===== src/rtl/cdb_arbiter.sv =====
// Common-data-bus arbiter: grants the oldest finished FU result (age relative to ROB head), registers it onto the CDB.
// Latency: result granted at edge N is on the bus from edge N until the edge it is consumed (or flushed).
// Backpressure: grants only while the output slot is free (empty or being consumed); flush blocks every grant.
module cdb_arbiter #(
  parameter int N_REQ  = 3,
  parameter int TAG_W  = 3,
  parameter int DATA_W = 16
) (
  input  logic                      clk1,
  input  logic                      rst_n,
  input  logic [N_REQ-1:0]          req_valid,
  input  logic [N_REQ*TAG_W-1:0]    req_tag,
  input  logic [N_REQ*DATA_W-1:0]   req_data,
  output logic [N_REQ-1:0]          req_ready,
  input  logic [TAG_W-1:0]          rob_head,
  input  logic                      flush,
  input  logic                      cdb_ready,
  output logic                      cdb_valid,
  output logic [TAG_W-1:0]          cdb_tag,
  output logic [DATA_W-1:0]         cdb_data,
  output logic [N_REQ-1:0]          cdb_src
);

  typedef enum logic {EMPTY = 1'b0, FULL = 1'b1} state_t;

  state_t            state;
  logic              slot_free;
  logic              grant;
  logic              any_vld;
  logic [TAG_W-1:0]  age;
  logic [TAG_W-1:0]  best_age;
  logic [TAG_W-1:0]  win_tag;
  logic [DATA_W-1:0] win_data;
  logic [N_REQ-1:0]  win_onehot;

  // Age is the modular distance from the ROB head; strict '<' keeps the lowest index on a tie.
  always_comb begin
    any_vld    = 1'b0;
    age        = '0;
    best_age   = '0;
    win_tag    = '0;
    win_data   = '0;
    win_onehot = '0;
    for (int i = 0; i < N_REQ; i++) begin
      age = req_tag[i*TAG_W +: TAG_W] - rob_head;
      if (req_valid[i] && (!any_vld || (age < best_age))) begin
        any_vld       = 1'b1;
        best_age      = age;
        win_tag       = req_tag[i*TAG_W +: TAG_W];
        win_data      = req_data[i*DATA_W +: DATA_W];
        win_onehot    = '0;
        win_onehot[i] = 1'b1;
      end
    end
  end

  assign slot_free = (state == EMPTY) || cdb_ready;
  assign grant     = rst_n && !flush && slot_free && any_vld;
  assign req_ready = grant ? win_onehot : '0;

  always_ff @(posedge clk1 or negedge rst_n) begin
    if (!rst_n) begin
      state     <= EMPTY;
      cdb_valid <= 1'b0;
      cdb_tag   <= '0;
      cdb_data  <= '0;
      cdb_src   <= '0;
    end else if (flush) begin
      // Squash drops the pending broadcast but leaves the last tag/data visible.
      state     <= EMPTY;
      cdb_valid <= 1'b0;
    end else if (grant) begin
      state     <= FULL;
      cdb_valid <= 1'b1;
      cdb_tag   <= win_tag;
      cdb_data  <= win_data;
      cdb_src   <= win_onehot;
    end else if ((state == FULL) && cdb_ready) begin
      state     <= EMPTY;
      cdb_valid <= 1'b0;
    end
  end

endmodule


===== config.mk =====
export PLATFORM = asap7
export DESIGN_NAME = cdb_arbiter
export DESIGN_NICKNAME = d
export VERILOG_FILES = /design/src/rtl/cdb_arbiter.sv
export SDC_FILE = /design/constraint.sdc
export NUM_CORES = 1
export LEC_CHECK = 0
export BUFFER_PORTS_ARGS = -buffer_cell BUFx2_ASAP7_75t_R
export CORE_MARGIN = 1
export CORE_UTILIZATION = 35
export CORNER = TC
export CTS_BUF_LIST = BUFx4_ASAP7_75t_R
export DETAILED_ROUTE_END_ITERATION = 8
export PLACE_DENSITY = 0.62
export SKIP_LAST_GASP = 1
export SYNTH_ARGS = -nofsm -noshare
export SYNTH_HDL_FRONTEND = slang
export SYNTH_SLANG_ARGS = --single-unit

===== constraint.sdc =====
# times in ps, capacitances in fF
create_clock -name clk1 -period 470 [get_ports clk1]
set_input_delay 23.5 -clock clk1 [delete_from_list [all_inputs] [get_ports clk1]]
set_output_delay 23.5 -clock clk1 [all_outputs]
set_load 0.5 [all_outputs]

==> impl_metrics.toml <==
[clock_tree]
cts_max_path_buffers = 2
clock-sinks = 23
cts_htree_levels = 1
tritoncts = "built"
clock_tree.root_cell = "BUFx4"
clk_pin_slew_ps = 24
numCtsBuffers = 3
post_cts.repair.setup_buffers = 0
worst_skew_late_latency_ps = 53

[pwr]
total_leakage_power_nw = 27.6
total_power_mw = 0.237
p_per_area_nw_per_um2 = 5720
max-vdd-ir-drop_uv = 1480

[synthesis]
synth.largest_area_cell = "DFFASRHQNx1"
post_synth.cell_area_avg_um2 = 0.130
yosys_warnings = 1
synth.top_cell.area_share_pct = 28.4
synth_area_leaders = "DFFASRHQNx1 (28%), AOI221x1 (13%), OAI21x1 (8.0%)"
syn-instance-count = 235
netlist-cell-type-count = 29
ys_seq_area_share_pct = 28.4
synthesis.area_um2 = 30.6
synth-seq-cells = 23

[drt]
postRouteWirelength_um = 802
drt_pass1_iterations = 4
detailedRoute.firstIterationViolations = 27
wire_per_inst_um = 1.87
drc_violations_left = 0
vias_per_cell = 6.40
postRouteAntennaNets = 0
num_vias = 2744

[die]
top_level_ports = 93
initial_utilization_pct = 35.9
floorplan.die.width_um = 11.4
row_count = 34
design.die.area_um2 = 129
die-height_um = 11.4
core_area_um2 = 85.3

[sta]
fin_worst_skew_ps = 2.60
timing.setup.tns_ps = 0
timing.final.setup_violations = 0
timing.max_slew.rel_slack_pct = 50.5
layout_worst_path_cycle_share_pct = 96.0
finalHoldViolations = 0
grt_setup_unrepaired = "no"
achievable-frequency_mhz = 2220
worst_slew_pin_slew_ps = 159
period_minus_slack_ps = 451
final_slew_viol_count = 0
holdWs_ps = 4.00

[setup_path]
critical_path_start_end_classification = "in -> out"
crit_arrival_ps = 428
crit_fanout = 14
timing.critical_path.slowest_cell_delay_ps = 52
worstSetupEndpointType = "output port"
critical_path.startpoint_type = "input port"
worstPathRequired_ps = 447
critical-path-slowest-cell = "OA211x2"
critical_path.cell_chain = "BUFx2 -> INVx1 -> AND2x2 -> FAx1 -> XNOR2x1 -> XNOR2x2 -> OAI21x1 -> AOI21x1 -> OA21x2 -> OA211x2 -> OA211x2 -> OA21x2 -> AND2x2 -> BUFx2"

[layout]
diodes = 0
drive_gt1_share_pct = 47.9
synthToLayoutAreaGrowth_pct = 35.1
fin_cells = 429
count_of_nets_after_finishing = 432

[placed_design]
placedCellCount = 403
place.detailed.hpwl_um = 616
gpl_congestion = 0.532
port_buffers = 92

[global_routing]
gr-total-overflow = 0
grt_max_degree = 29
grt_first_pass_wirelength_um = 1250
globalRouteTotalUtil_pct = 7.67
vias_in_the_first_global_route = 2755

[worst_hold_path]
hold_path.class = "in -> async"

[outcome]
run_status = "finished, final reports clean"

[run]
drv.max_cap_violation_count = 0
==> metrics by stage <==
step | setup slack (ps) | util, % | area [um^2]
2_1_floorplan | 52.2 | - | 31.6
3_3_place_gp | 18.3 | 46.2 | 39.4
3_5_place_dp | 8.84 | 46.2 | 39.4
4_1_cts | 20.8 | 48.5 | 41.4
5_1_grt | 5.65 | 48.5 | 41.4
6_report | 18.8 | 48.5 | 41.4
==> final cells by class <==
class,instances,area [um^2]
Sequential cell,23,8.72
Clock buffer,4,0.408
Inverter,35,1.53
Fill cell,459,43.9
Tap cell,68,1.98
Timing Repair Buffer,121,9.04
Tie cell,23,1.01
Multi-Input combinational cell,155,18.7
==> sequential cells by signal, summed over array words and instances, names as in the netlist <==
register	cells
cdb_data	16
cdb_tag	3
cdb_src	3
state	1
==> path summary, 6_finish.rpt <==
check | from | to | slack, ps | cells after the start
max | req_tag[3] | req_ready[1] | 19 | 14
min | rst_n | cdb_data[5] | 4 | 3
max reg2reg | state | cdb_data[9] | 195 | 5
min reg2reg | cdb_data[4] | cdb_data[4] | 65 | 1
max in group asynchronous | rst_n | cdb_data[3] | 400 | 4
min in group clk1 | flush | state | 8 | 4
==> cell usage in the layout, fill, tap and decap left out <==
cell type,n
OA211x2,20
BUFx6f,2
NOR2x1,18
AO32x1,2
AOI21x1,1
FAx1,3
OA22x2,1
DFFASRHQNx1,23
BUFx4,4
BUFx2,114
XNOR2x2,5
AO221x1,1
OAI22x1,1
OAI21x1,21
TIEHIx1,23
AO22x1,2
INVx1,35
AND2x2,9
OA31x2,1
AND3x1,5
AOI221x1,19
OA21x2,9
XOR2x2,2
OR3x1,1
XNOR2x1,1
AOI211x1,2
OR2x2,1
NAND2x1,7
BUFx3,5
AO21x1,23
==> critical path: cells and delay by family <==
family,cells,cell delay (ps)
AO/OA/AOI/OAI,6,200
XOR/XNOR,2,78
adder cells (fa/ha/maj),1,27
buffers and inverters,3,50
AND/OR/NAND/NOR,2,45
==> synthesized netlist by cell type, drive strengths merged <==
library cell and number:
AND2 9, AND3 5, AO21 23, AO22 2
AO221 1, AO32 2, AOI21 1, AOI211 2
AOI221 19, BUF 21, DFFASRHQN 23, FA 3
INV 35, NAND2 7, NOR2 18, OA21 9
OA211 20, OA22 1, OA31 1, OAI21 21
OAI22 1, OR2 1, OR3 1, TIEHI 1
XNOR2 6, XOR2 2
==> routing by layer <==
metal | vias up | wire length (um) | global-route usage [%] | share of wire, %
M4 | 56 | 88 | 1.95 | 11
M6 | 0 | 0 | 0 | 0
M1 | 1048 | - | - | -
M5 | 0 | 46 | 2.95 | 5.7
M7 | - | 0 | 0 | 0
M3 | 181 | 397 | 16.2 | 50
M2 | 1459 | 271 | 16.1 | 34
==> power by group <==
group,leakage [nW],internal (mW),switching [mW]
clock network,0.477,0.0154,0.0172
logic,22.9,0.0590,0.0595
registers,4.22,0.0748,0.0110
==> cell families (layout without fill, tap and decap cells) <==
logic type,Yosys count,after routing,synth area share [%]
compound gates,103,103,43.1
other cells,1,23,0.143
fa+ha+maj,3,3,2.00
buf+inv,56,160,10.4
xor+xnor,8,8,4.23
flops,23,23,28.4
simple gates,41,41,11.7
==> repair_timing <==
action | in CTS | in global routing
hold endpoints to repair | 41 | 0
resized for setup | 0 | 0
hold buffers | 22 | 0
Note: power is estimated with default switching activity, not from simulation.
